$ cat config.mk
export PLATFORM = ihp-sg13g2
export DESIGN_NAME = param_univ_shift_reg
export DESIGN_NICKNAME = d
export VERILOG_FILES = /design/src/rtl/param_univ_shift_reg_pkg.sv /design/src/rtl/shift_core.sv /design/src/rtl/param_univ_shift_reg.sv
export SDC_FILE = /design/constraint.sdc
export NUM_CORES = 1
export LEC_CHECK = 0
export BUFFER_PORTS_ARGS = -buffer_cell sg13g2_buf_2
export CORE_MARGIN = 24
export CORE_UTILIZATION = 40
export CTS_BUF_LIST = sg13g2_buf_4 sg13g2_buf_8
export CTS_CLUSTER_DIAMETER = 60
export CTS_CLUSTER_SIZE = 6
export DETAILED_ROUTE_END_ITERATION = 8
export MAX_ROUTING_LAYER = Metal4
export PLACE_DENSITY = 0.55
export SKIP_LAST_GASP = 1
export SLEW_MARGIN = 25
export SYNTH_ARGS = -nofsm -noshare
export SYNTH_HDL_FRONTEND = slang
export SYNTH_SLANG_ARGS = --single-unit
$ cat constraint.sdc
create_clock -name clock -period 1.4 [get_ports clock]
set_input_delay 0.28 -clock clock [delete_from_list [all_inputs] [get_ports clock]]
set_output_delay 0.28 -clock clock [all_outputs]
set_load 0.01 [all_outputs]
$ cat src/rtl/param_univ_shift_reg_pkg.sv
// shift_pkg: mode codes and burst FSM states shared by the shifter and its datapath core.
package shift_pkg;
  localparam logic [2:0] MODE_HOLD = 3'd0;
  localparam logic [2:0] MODE_SHL  = 3'd1;
  localparam logic [2:0] MODE_SHR  = 3'd2;
  localparam logic [2:0] MODE_ROL  = 3'd3;
  localparam logic [2:0] MODE_ROR  = 3'd4;
  localparam logic [2:0] MODE_ASR  = 3'd5;
  typedef enum logic {ST_IDLE, ST_SHIFT} state_t;
endpackage

$ cat src/rtl/shift_core.sv
// shift_core: combinational barrel shifter for shift/rotate modes with a multi-bit amount.
module shift_core
  import shift_pkg::*;
#(
  parameter int WIDTH = 8,
  parameter int AMT_W = $clog2(WIDTH)
) (
  input  logic [WIDTH-1:0] q,
  input  logic [2:0]       mode,
  input  logic [AMT_W-1:0] amount,
  input  logic             shiftin,
  input  logic             shiftout,
  output logic [WIDTH-1:0] next_q,
  output logic             next_shiftout
);
  logic [WIDTH-1:0] fill, sign, shl, shr, rol, ror, asr;
  logic hi_bit, lo_bit, valid;
  always_comb begin
    fill = {WIDTH{shiftin}};
    sign = {WIDTH{q[WIDTH-1]}};
    // Shifting the concatenation pulls the fill or wrap bits in from the partner half.
    shl = WIDTH'(({q, fill} << amount) >> WIDTH);
    shr = WIDTH'({fill, q} >> amount);
    rol = WIDTH'(({q, q} << amount) >> WIDTH);
    ror = WIDTH'({q, q} >> amount);
    asr = WIDTH'({sign, q} >> amount);
    hi_bit = 1'(q >> (WIDTH - int'(amount)));
    lo_bit = 1'(q >> (int'(amount) - 1));
    valid = amount != '0 && int'(amount) < WIDTH;
    next_q = !valid ? q :
             mode == MODE_SHL ? shl :
             mode == MODE_SHR ? shr :
             mode == MODE_ROL ? rol :
             mode == MODE_ROR ? ror :
             mode == MODE_ASR ? asr : q;
    next_shiftout = !valid ? shiftout :
                    (mode == MODE_SHL || mode == MODE_ROL) ? hi_bit :
                    (mode == MODE_SHR || mode == MODE_ROR || mode == MODE_ASR) ? lo_bit : shiftout;
  end
endmodule

$ cat src/rtl/param_univ_shift_reg.sv
// param_univ_shift_reg: universal shift/rotate register with a WIDTH-cycle burst serializer.
module param_univ_shift_reg
  import shift_pkg::*;
#(
  parameter int WIDTH      = 8,
  parameter int SSET_VALUE = 4,
  parameter     BURST_DIR  = "LEFT",
  parameter int AMT_W      = $clog2(WIDTH)
) (
  input  logic             clock,
  input  logic             sclr,
  input  logic             enable,
  input  logic             sset,
  input  logic             load,
  input  logic [WIDTH-1:0] data,
  input  logic [2:0]       mode,
  input  logic [AMT_W-1:0] amount,
  input  logic             shiftin,
  input  logic             start,
  output logic [WIDTH-1:0] q,
  output logic             shiftout,
  output logic             busy,
  output logic             done
);
  localparam int CW = $clog2(WIDTH + 1);
  localparam logic [2:0] BURST_MODE = BURST_DIR == "LEFT" ? MODE_SHL : MODE_SHR;
  state_t state, state_n;
  logic [CW-1:0] count, count_n;
  logic [WIDTH-1:0] q_n, core_q;
  logic so_n, core_so, done_n;
  assign busy = state == ST_SHIFT;
  shift_core #(.WIDTH(WIDTH), .AMT_W(AMT_W)) u_core (
    .q(q),
    .mode(busy ? BURST_MODE : mode),
    .amount(busy ? AMT_W'(1) : amount),
    .shiftin(shiftin),
    .shiftout(shiftout),
    .next_q(core_q),
    .next_shiftout(core_so)
  );
  always_comb begin
    state_n = state;
    count_n = count;
    q_n = q;
    so_n = shiftout;
    done_n = 1'b0;
    if (enable) begin
      if (sset) begin
        q_n = WIDTH'(SSET_VALUE);
        state_n = ST_IDLE;
        count_n = '0;
      end else if (!busy && load) begin
        q_n = data;
      end else if (!busy && start) begin
        q_n = data;
        count_n = CW'(WIDTH);
        state_n = ST_SHIFT;
      end else begin
        q_n = core_q;
        so_n = core_so;
        if (busy) begin
          count_n = count - CW'(1);
          state_n = count == CW'(1) ? ST_IDLE : ST_SHIFT;
          done_n = count == CW'(1);
        end
      end
    end
  end
  always_ff @(posedge clock) begin
    if (sclr) begin
      state <= ST_IDLE;
      count <= '0;
      q <= '0;
      shiftout <= 1'b0;
      done <= 1'b0;
    end else begin
      state <= state_n;
      count <= count_n;
      q <= q_n;
      shiftout <= so_n;
      done <= done_n;
    end
  end
endmodule
==> flow_metrics.env, run 1 <==
export IMPL_clockBufferDepth=2
export IMPL_syn_inst=391
export IMPL_syn_cell_area_um2=4850
export IMPL_swShare_pct=32.2
export IMPL_drv_slew=0
export IMPL_synth_distinct_cells=35
export IMPL_hold_viol_final=0
export IMPL_ant_nets=0
export IMPL_p_total_mw=1.59
export IMPL_setup_viol=5
export IMPL_required_ns=1.44
export IMPL_htree_levels=2
export IMPL_cts_buffers=5
export IMPL_syn_avg_cell_area_um2=12.4
export IMPL_clk_latency_ns=0.19
export IMPL_fillers=745
export IMPL_drt_initial_drc_count=317
export IMPL_drt_wl_total_mm=16.1
export IMPL_vdd_ir_drop_max_uv=8080
export IMPL_dp_hpwl_mm=13.5
export IMPL_syn_to_final_growth_pct=31.4
export IMPL_grt_overflow=0
export IMPL_fp_dieW_um=158
export IMPL_clkPwrFrac_pct=15.6
export IMPL_ys_warn_count=1
export IMPL_start_util_pct=41.7
export IMPL_p_per_area_nw_per_um2=249
export IMPL_switching_power_uw=512
export IMPL_die_area_um2=25000
export IMPL_yosysTopAreaCellShare_pct=15.2
export IMPL_rows=28
export IMPL_min_path_type="input port to register"
export IMPL_max_slew_worst_pin_slew_ns=0.246
export IMPL_use_metal4_pct=0.167
export IMPL_power_frac_comb_pct=44.9
export IMPL_fin_util_pct=54.8
export IMPL_synth_seq_cells=15
export IMPL_fin_crit_sh_pct=104
export IMPL_busiest_layer="Metal2"
export IMPL_dr_total_vias=3656
export IMPL_p_leak_nw=350
export IMPL_r2r_start="busy$_SDFFE_PP0P_"
export IMPL_reg2reg_depth=8
export IMPL_seqPwrFrac_pct=39.5
export IMPL_max_freq_mhz=690
export IMPL_worst_slack_ns=-0.0503
export IMPL_viasPerCell=6.40
export IMPL_drc_errors=0
export IMPL_cts_hold_fix_buffers=0
export IMPL_grt_setup_unrepaired="yes"
export IMPL_io_pins=32
export IMPL_routabilityCongestion=0.736
export IMPL_ys_seq_area_share_pct=15.2
export IMPL_drv_fanout=0
export IMPL_cts_tree="built"
export IMPL_use_metal3_pct=14.3
export IMPL_core_area_um2=11600
export IMPL_die_h_um=158
export IMPL_grt_metal2_usage_pct=21.3
export IMPL_slew_headroom_pct=90.2
export IMPL_fin_nets=593
export IMPL_root_buffer="buf_4"
export IMPL_cap_violations=0
export IMPL_grt_pass1_wl_mm=24.4
export IMPL_crit_path_max_fanout=8
export IMPL_intPower_mw=1.08
export IMPL_worstHoldStart="sclr"
export IMPL_io_buffer_count=31
export IMPL_path_class="register to register"
export IMPL_antenna_found_initial=0
export IMPL_min_path_cells=2
export IMPL_r2r_end="q[5]$_SDFFE_PP0P_"
export IMPL_drt_wirelength_per_cell_um=28.2
export IMPL_tapCellCount=0
export IMPL_numClockSinks=15
export IMPL_n_antenna_cell=0
export IMPL_drive_gt1_share_pct=16.3
export IMPL_grt_pass1_vias=3594
export IMPL_hold_path_end="q[0]$_SDFFE_PP0P_"
export IMPL_yosysTopAreaCell="dfrbpq_1"
export IMPL_worst_ep_arrival_time_ns=1.49
export IMPL_drtPass1Iterations=5
export IMPL_track_usage_pct=12.1
export IMPL_r2r_slack_ns=-0.05
export IMPL_grt_max_degree=9
export IMPL_cp_start_kind="register"
export IMPL_finalCriticalPeriod_ns=1.45
export IMPL_crit_path_end_kind="register"
export IMPL_fin_worst_skew_ns=0.00568
export IMPL_outcome="complete, but fails checks"
export IMPL_violations="negative setup slack"
export IMPL_synth_area_leaders="dfrbpq_1, mux2_1, o21ai_1"
export IMPL_clkTransAtPathRegs_ns=0.04
synth_stat cells, drive strengths merged:
library cell	n
inv	21
nand2	28
nand3b	10
dfrbpq	15
nand3	6
nor4	6
a21o	7
nand2b	10
a221oi	19
and2	8
mux2	26
and4	2
nor2	40
and3	5
mux4	8
or4	5
a21oi	31
o21ai	44
or3	1
or2	9
nor2b	12
buf	38
a22oi	13
nand4	8
nor3	14
xnor2	4
tiehi	1
kinds of logic after synthesis:
kind of cell	after synthesis	synth area share [%]
other cells	1	0.150
mux	34	16.0
simple gates	164	31.1
compound gates	114	24.5
flops	15	15.2
xor+xnor	4	1.20
buf+inv	59	11.9
flip-flops by register name (all words and copies together) (netlist names):
| register | cells |
|---|---|
| busy | 1 |
| count | 4 |
| done | 1 |
| q | 8 |
| shiftout | 1 |
critical path, stage by stage (launching register included):
cell,delay [ns]
dfrbpq_2,0.19
buf_2,0.12
nor3_1,0.14
buf_2,0.12
and2_1,0.13
buf_1,0.10
a21o_1,0.12
nand4_1,0.22
a221oi_1,0.17
cell type report:
| type | instances | area, µm² | area share [%] |
|---|---|---|---|
| Multi-Input combinational cell | 316 | 3590 | 56.3 |
| Sequential cell | 15 | 740 | 11.6 |
| Clock buffer | 5 | 72.6 | 1.14 |
| Tie cell | 15 | 109 | 1.71 |
| Clock inverter | 1 | 5.44 | 0.0854 |
| Timing Repair Buffer | 198 | 1740 | 27.3 |
| Inverter | 21 | 118 | 1.85 |
power by group through the flow:
stage	Clock [mW]	Sequential [mW]	Combinational, mW
finish	0.248	0.628	0.713
global route	0.278	0.630	0.772
CTS	0.257	0.627	0.688
detailed placement	0	0.633	0.673
global placement	0	0.634	0.668
floorplan	0	0.620	0.426
metal layers:
metal,up-vias,wire length (µm)
Metal1,1786,-
Metal2,1655,7480
Metal3,215,7330
Metal4,0,1300
Metal5,-,0
layout by cell type, fill, tap and decap left out, types with 5 or more instances in the layout:
master / Yosys / layout
nor3_1: 14 / 14
mux2_1: 26 / 25
nand4_1: 8 / 8
a21oi_1: 31 / 29
a22oi_1: 13 / 13
nand3_1: 6 / 6
buf_1: 15 / 129
and3_1: 5 / 5
a21o_1: 7 / 7
or2_1: 9 / 9
nand3b_1: 10 / 10
mux4_1: 8 / 8
inv_1: 20 / 20
buf_8: 6 / 11
a221oi_1: 19 / 19
nor2b_1: 12 / 10
dfrbpq_1: 15 / 12
o21ai_1: 44 / 44
tiehi: 1 / 15
buf_2: 12 / 55
nor2_1: 39 / 39
and2_1: 8 / 8
or4_1: 5 / 5
buf_4: 4 / 8
nand2_1: 26 / 24
nand2b_1: 10 / 10
through the flow:
step	setup slack [ns]	setup TNS [ns]	hold WS, ns	std cells	cell area, µm²
finish	-0.0503	-0.121	0.268	571	6370
global route	-0.126	-0.650	0.262	571	6370
CTS	-0.0770	-0.101	0.265	565	6260
detailed placement	-0.196	-0.944	0.319	550	6080
global placement	-0.188	-0.705	0.308	550	6080
floorplan	0.0940	0	0.294	405	4950
timing repair:
action | in CTS | in global routing
pin swaps | 6 | 21
gates resized for setup | 7 | 16
setup endpoints to repair | 8 | 8
setup buffers | 10 | 9
worst max-delay path by stage:
| stage | slack, ns | endpoint | start | cells after the start |
|---|---|---|---|---|
| floorplan | 0.09 | q[6]$_SDFFE_PP0P_ | busy$_SDFFE_PP0P_ | 9 |
| global placement | -0.19 | q[5]$_SDFFE_PP0P_ | mode[1] | 8 |
| detailed placement | -0.20 | q[5]$_SDFFE_PP0P_ | amount[1] | 7 |
| CTS | -0.08 | q[5]$_SDFFE_PP0P_ | busy$_SDFFE_PP0P_ | 8 |
| global route | -0.13 | q[5]$_SDFFE_PP0P_ | busy$_SDFFE_PP0P_ | 8 |
| finish | -0.05 | q[5]$_SDFFE_PP0P_ | busy$_SDFFE_PP0P_ | 8 |
Power figures use the tool's default switching activity.
==> run 2: changes to the inputs <==
==> constraint.sdc (replaced) <==
create_clock -name clock -period 1.34 [get_ports clock]
set_input_delay 0.268 -clock clock [delete_from_list [all_inputs] [get_ports clock]]
set_output_delay 0.268 -clock clock [all_outputs]
set_load 0.01 [all_outputs]
==> run 2 against run 1 <==
The flow still finishes with violations (negative setup slack). Utilization grew 0.86 points. First-iteration DRC count is 3.2% higher. Wire length increased by 0.96%. Global-route usage up 0.062 points. Register-to-register slack got worse by 0.12 ns. Maximum frequency is 3.8% lower. Total power increased by 6.0%. Clock power grew 8.5%. Sequential power is 4.3% higher. Critical endpoint unchanged. Largest power group unchanged.
==> flow_metrics.env, run 2 (synthesis results as in run 1) <==
export IMPL_setup_viol=8
export IMPL_intPower_mw=1.13
export IMPL_dr_total_vias=3768
export IMPL_outcome="complete, but fails checks"
export IMPL_track_usage_pct=12.2
export IMPL_seqPwrFrac_pct=38.9
export IMPL_largest_register="q"
export IMPL_drv_fanout=0
export IMPL_power_frac_comb_pct=45.1
export IMPL_cap_violations=0
export IMPL_antenna_found_initial=0
export IMPL_final_cell_mix="buf_1, buf_2, o21ai_1"
export IMPL_max_freq_mhz=663
export IMPL_slowest_stage="dfrbpq_2"
export IMPL_clk_latency_ns=0.19
export IMPL_required_ns=1.37
export IMPL_io_pins=32
export IMPL_crit_path_max_fanout=7
export IMPL_min_path_type="input port to register"
export IMPL_viasPerCell=6.44
export IMPL_io_buffer_count=31
export IMPL_syn_to_final_growth_pct=33.4
export IMPL_grt_pass1_wl_mm=24.2
export IMPL_rows=28
export IMPL_routabilityCongestion=0.717
export IMPL_die_area_um2=25000
export IMPL_clkPwrFrac_pct=16.0
export IMPL_whs_ns=0.312
export IMPL_path_class="register to register"
export IMPL_cts_buffers=5
export IMPL_drt_initial_drc_count=327
export IMPL_clockBufferDepth=2
export IMPL_finalCriticalPeriod_ns=1.51
export IMPL_hold_viol_final=0
export IMPL_r2r_slack_ns=-0.17
export IMPL_fp_dieW_um=158
export IMPL_fin_util_pct=55.6
export IMPL_tns_ns=-0.892
export IMPL_n_antenna_cell=0
export IMPL_drc_errors=0
export IMPL_tapCellCount=0
export IMPL_crit_path_end_kind="register"
export IMPL_place_ws_ns=-0.256
export IMPL_htree_levels=2
export IMPL_dp_hpwl_mm=13.2
export IMPL_drtPass1Iterations=5
export IMPL_ant_nets=0
export IMPL_fin_worst_skew_ns=0.00762
export IMPL_worst_ep_arrival_time_ns=1.53
export IMPL_die_h_um=158
export IMPL_root_buffer="buf_4"
export IMPL_core_area_um2=11600
export IMPL_start_util_pct=41.7
export IMPL_slew_headroom_pct=90.2
export IMPL_fin_nets=607
export IMPL_drt_wirelength_per_cell_um=27.8
export IMPL_largest_reg_flops=8
export IMPL_p_leak_nw=348
export IMPL_cts_tree="built"
export IMPL_grt_setup_unrepaired="yes"
export IMPL_cp_start_kind="register"
export IMPL_clkTransAtPathRegs_ns=0.04
export IMPL_cts_hold_fix_buffers=0
export IMPL_max_stage_delay_ns=0.23
export IMPL_violations="negative setup slack"
export IMPL_final_common_cell="buf_1"
export IMPL_switching_power_uw=555
export IMPL_grt_pass1_vias=3535
export IMPL_numClockSinks=15
export IMPL_p_per_area_nw_per_um2=260
export IMPL_drive_gt1_share_pct=17.1
export IMPL_fin_crit_sh_pct=112
export IMPL_top_regs="q (8), count (4)"
export IMPL_drv_slew=0
export IMPL_drt_wl_total_mm=16.3
export IMPL_max_slew_worst_pin_slew_ns=0.247
export IMPL_worst_slack_ns=-0.167
export IMPL_swShare_pct=32.9
export IMPL_grt_overflow=0
export IMPL_vdd_ir_drop_max_uv=4540
export IMPL_path_cells="buf_2, buf_8, buf_1, a21oi_1, nand2_1, nor4_2, nand4_1, a221oi_1"
export IMPL_grt_max_degree=9
==> run 2: changes by cell type in the layout (fill, tap and decap cells not counted), moves of 2 or more <==
cell	previous run	this run
nor3_1	14	12
nand2b_1	10	8
nand2b_2	0	2
nor3_2	0	2
buf_1	129	136
buf_8	11	9
buf_2	55	63
==> run 2: layout make-up <==
cell class	count	area [µm²]
multi-input combinational	316	3600
clock buffer	5	72.6
clock inverter	1	5.44
inverter	21	118
tie	15	109
fill	720	5160
sequential	15	738
timing repair buffer	212	1830
==> run 2: routing by layer <==
layer	vias to the layer above	part of all wire (%)	wire [µm]	global-route usage, %
Metal1	1817	-	-	-
Metal2	1715	46	7430	21.7
Metal3	236	46	7550	14.0
Metal4	0	8.0	1300	0.371
Metal5	-	0	0	-
==> run 2: path summary, 6_finish.rpt <==
| path | start | end | depth (start not counted) |
|---|---|---|---|
| setup reg to reg | busy$_SDFFE_PP0P_ | q[5]$_SDFFE_PP0P_ | 8 |
| hold reg to reg | count[3]$_SDFFE_PP0P_ | count[3]$_SDFFE_PP0P_ | 2 |
| setup / recovery | busy$_SDFFE_PP0P_ | q[5]$_SDFFE_PP0P_ | 8 |
| hold / removal | data[0] | q[0]$_SDFFE_PP0P_ | 3 |
==> run 2: timing repair <==
action / 4_1_cts / 5_1_grt
setup buffers: 17 / 9
setup endpoints to repair: 12 / 12
pin swaps: 18 / 16
resized for setup: 15 / 19
==> run 2: worst max-delay path, delay by kind of cell (launching register included) <==
kind                   cells  cell delay [ns]
AOI/OAI and AO/OA          2             0.37
DFF                        1             0.23
and+or+nand+nor            3             0.44
buffers and inverters      3             0.29
==> run 2: power groups by stage <==
stage	logic, mW	clock network (mW)	registers, mW
3_3_place_gp	0.688	0	0.661
5_1_grt	0.818	0.296	0.657
3_5_place_dp	0.688	0	0.661
4_1_cts	0.711	0.272	0.655
2_1_floorplan	0.445	0	0.647
6_report	0.760	0.269	0.655
==> run 2: through the flow <==
stage / cell area, µm² / total power [mW] / instances
finish: 6470 / 1.68 / 585
detailed placement: 6040 / 1.35 / 555
floorplan: 4950 / 1.09 / 405
CTS: 6290 / 1.64 / 576
global route: 6470 / 1.77 / 585
global placement: 6040 / 1.35 / 555
==> run 3: changes to the inputs <==
--- a/config.mk
+++ b/config.mk
@@ -6,6 +6,7 @@
 export NUM_CORES = 1
 export LEC_CHECK = 0
 export BUFFER_PORTS_ARGS = -buffer_cell sg13g2_buf_2
+export CORE_ASPECT_RATIO = 1.5
 export CORE_MARGIN = 24
 export CORE_UTILIZATION = 40
 export CTS_BUF_LIST = sg13g2_buf_4 sg13g2_buf_8
==> constraint.sdc (replaced) <==
create_clock -name clock -period 1.34 [get_ports clock]
set_input_delay 0.134 -clock clock [delete_from_list [all_inputs] [get_ports clock]]
set_output_delay 0.134 -clock clock [all_outputs]
set_load 0.01 [all_outputs]
==> run 3 against run 2 <==
Non-clock buffer count fell by 56. The flow still finishes with violations (negative setup slack). Largest power group unchanged. Wire length fell by 1.1%. Largest cell class unchanged. Worst hold slack got worse by 0.20 ns. Final area fell by 6.8%. Worst setup slack improved by 0.15 ns.
==> flow_metrics.env, run 3 (synthesis results as in run 1) <==
export IMPL_path_class="register to register"
export IMPL_p_total_mw=1.63
export IMPL_final_cell_mix="buf_1, buf_2, o21ai_1"
export IMPL_drtPass1Iterations=4
export IMPL_io_buffer_count=31
export IMPL_fp_dieW_um=138
export IMPL_fin_nets=551
export IMPL_violations="negative setup slack"
export IMPL_n_antenna_cell=0
export IMPL_viasPerCell=6.78
export IMPL_final_common_cell="buf_1"
export IMPL_slew_headroom_pct=89.6
export IMPL_cap_violations=0
export IMPL_drt_wirelength_per_cell_um=30.4
export IMPL_required_ns=1.40
export IMPL_numClockSinks=15
export IMPL_crit_path_end_kind="register"
export IMPL_drt_initial_drc_count=344
export IMPL_crit_buf_inv=2
export IMPL_vdd_ir_drop_max_uv=3070
export IMPL_grt_pass1_vias=3426
export IMPL_io_pins=32
export IMPL_cts_buffers=5
export IMPL_htree_levels=2
export IMPL_fillers=754
export IMPL_drc_errors=0
export IMPL_fin_worst_skew_ns=0.00961
export IMPL_routabilityCongestion=0.725
export IMPL_crit_start="busy$_SDFFE_PP0P_"
export IMPL_outcome="complete, but fails checks"
export IMPL_critical_path_top_delay_family="simple AND/OR/NAND/NOR gates"
export IMPL_crit_path_frequent_cell="or2_1"
export IMPL_path_cells="buf_8, or2_1, buf_4, or2_1, or3_1, nand4_1, or4_1, a21oi_2"
export IMPL_drt_wl_total_mm=16.1
export IMPL_r2r_slack_ns=-0.02
export IMPL_max_slew_worst_pin_slew_ns=0.260
export IMPL_core_area_um2=11900
export IMPL_drv_slew=0
export IMPL_fin_crit_sh_pct=101
export IMPL_largest_reg_flops=8
export IMPL_setup_viol=2
export IMPL_place_ws_ns=-0.131
export IMPL_crit_cells=8
export IMPL_cts_tree="built"
export IMPL_cp_start_kind="register"
export IMPL_worst_ep_arrival_time_ns=1.42
export IMPL_dp_hpwl_mm=13.7
export IMPL_rows=35
export IMPL_whs_ns=0.116
export IMPL_syn_to_final_growth_pct=24.4
export IMPL_multiInputGateArea_um2=3580
export IMPL_worst_slack_ns=-0.0151
export IMPL_die_h_um=183
export IMPL_hold_viol_final=0
export IMPL_placed_cell_area_um2=5760
export IMPL_p_leak_nw=387
export IMPL_ant_nets=0
export IMPL_start_util_pct=40.8
export IMPL_grt_max_degree=9
export IMPL_grt_setup_unrepaired="yes"
export IMPL_endpoint="q[6]$_SDFFE_PP0P_"
export IMPL_largest_register="q"
export IMPL_max_freq_mhz=738
export IMPL_crit_path_max_fanout=6
export IMPL_reg2reg_depth=8
export IMPL_final_area_um2=6030
export IMPL_clockBufferDepth=2
export IMPL_die_area_um2=25200
export IMPL_antenna_found_initial=0
export IMPL_drv_fanout=0
export IMPL_track_usage_pct=12.2
export IMPL_slowest_stage="or4_1"
export IMPL_drive_gt1_share_pct=17.0
export IMPL_grt_pass1_wl_mm=24.4
export IMPL_root_buffer="buf_4"
export IMPL_fin_cells=529
export IMPL_clkTransAtPathRegs_ns=0.05
export IMPL_clk_latency_ns=0.19
export IMPL_grt_overflow=0
export IMPL_min_path_type="input port to register"
export IMPL_max_stage_delay_ns=0.25
export IMPL_r2r_end="q[6]$_SDFFE_PP0P_"
export IMPL_finalCriticalPeriod_ns=1.36
export IMPL_dr_total_vias=3589
export IMPL_regArea_um2=737
export IMPL_dp_cells=511
export IMPL_tapCellCount=0
export IMPL_p_per_area_nw_per_um2=270
export IMPL_top_regs="q (8), count (4)"
export IMPL_r2r_start="busy$_SDFFE_PP0P_"
## run 3: worst min-delay path by stage
stage,start,end,slack [ns],cells past startpoint
finish,sclr,count[0]$_SDFFE_PP0P_,0.12,2
global route,sclr,count[1]$_SDFFE_PP0P_,0.12,2
CTS,sclr,count[0]$_SDFFE_PP0P_,0.11,2
detailed placement,sclr,count[0]$_SDFFE_PP0P_,0.32,2
global placement,sclr,count[0]$_SDFFE_PP0P_,0.32,2
floorplan,sclr,q[2]$_SDFFE_PP0P_,0.25,3
## run 3: per-layer routing
layer	track usage, %	vias up	routed length (µm)
Metal3	11.2	252	6130
Metal5	-	-	0
Metal2	23.4	1635	7610
Metal4	2.22	0	2360
Metal1	-	1702	-
## run 3: final cells by class
type	instances	area share (%)
clock buffer	5	1.20
clock inverter	1	0.0902
inverter	21	1.92
multi-input combinational	316	59.3
sequential	15	12.2
tie	15	1.80
timing repair buffer	156	23.5
## run 3: what timing repair did
action                                  CTS  global route
endpoints found under the hold margin     0             0
hold buffers                              0             0
endpoints found under the setup margin    9             8
cloned                                    0             0
resized for setup                        10            11
pin swaps                                 8            11
setup buffers                             9             4
## run 3: where the power goes
group	switching, mW	internal (mW)
clock	0.130	0.139
combinational	0.385	0.327
sequential	0.0172	0.631
## run 3: worst reg2reg max path, stage by stage, from the launching register on
cell and delay (ns):
dfrbpq_2 0.21, buf_8 0.09, or2_1 0.11, buf_4 0.13
or2_1 0.11, or3_1 0.09, nand4_1 0.16, or4_1 0.25
a21oi_2 0.08
## run 3: stage by stage
step | setup TNS (ns) | util [%]
floorplan | 0 | -
CTS | -0.0422 | 50.1
finish | -0.0197 | 50.8
global placement | -0.358 | 48.5
detailed placement | -0.342 | 48.5
global route | -0.668 | 50.8
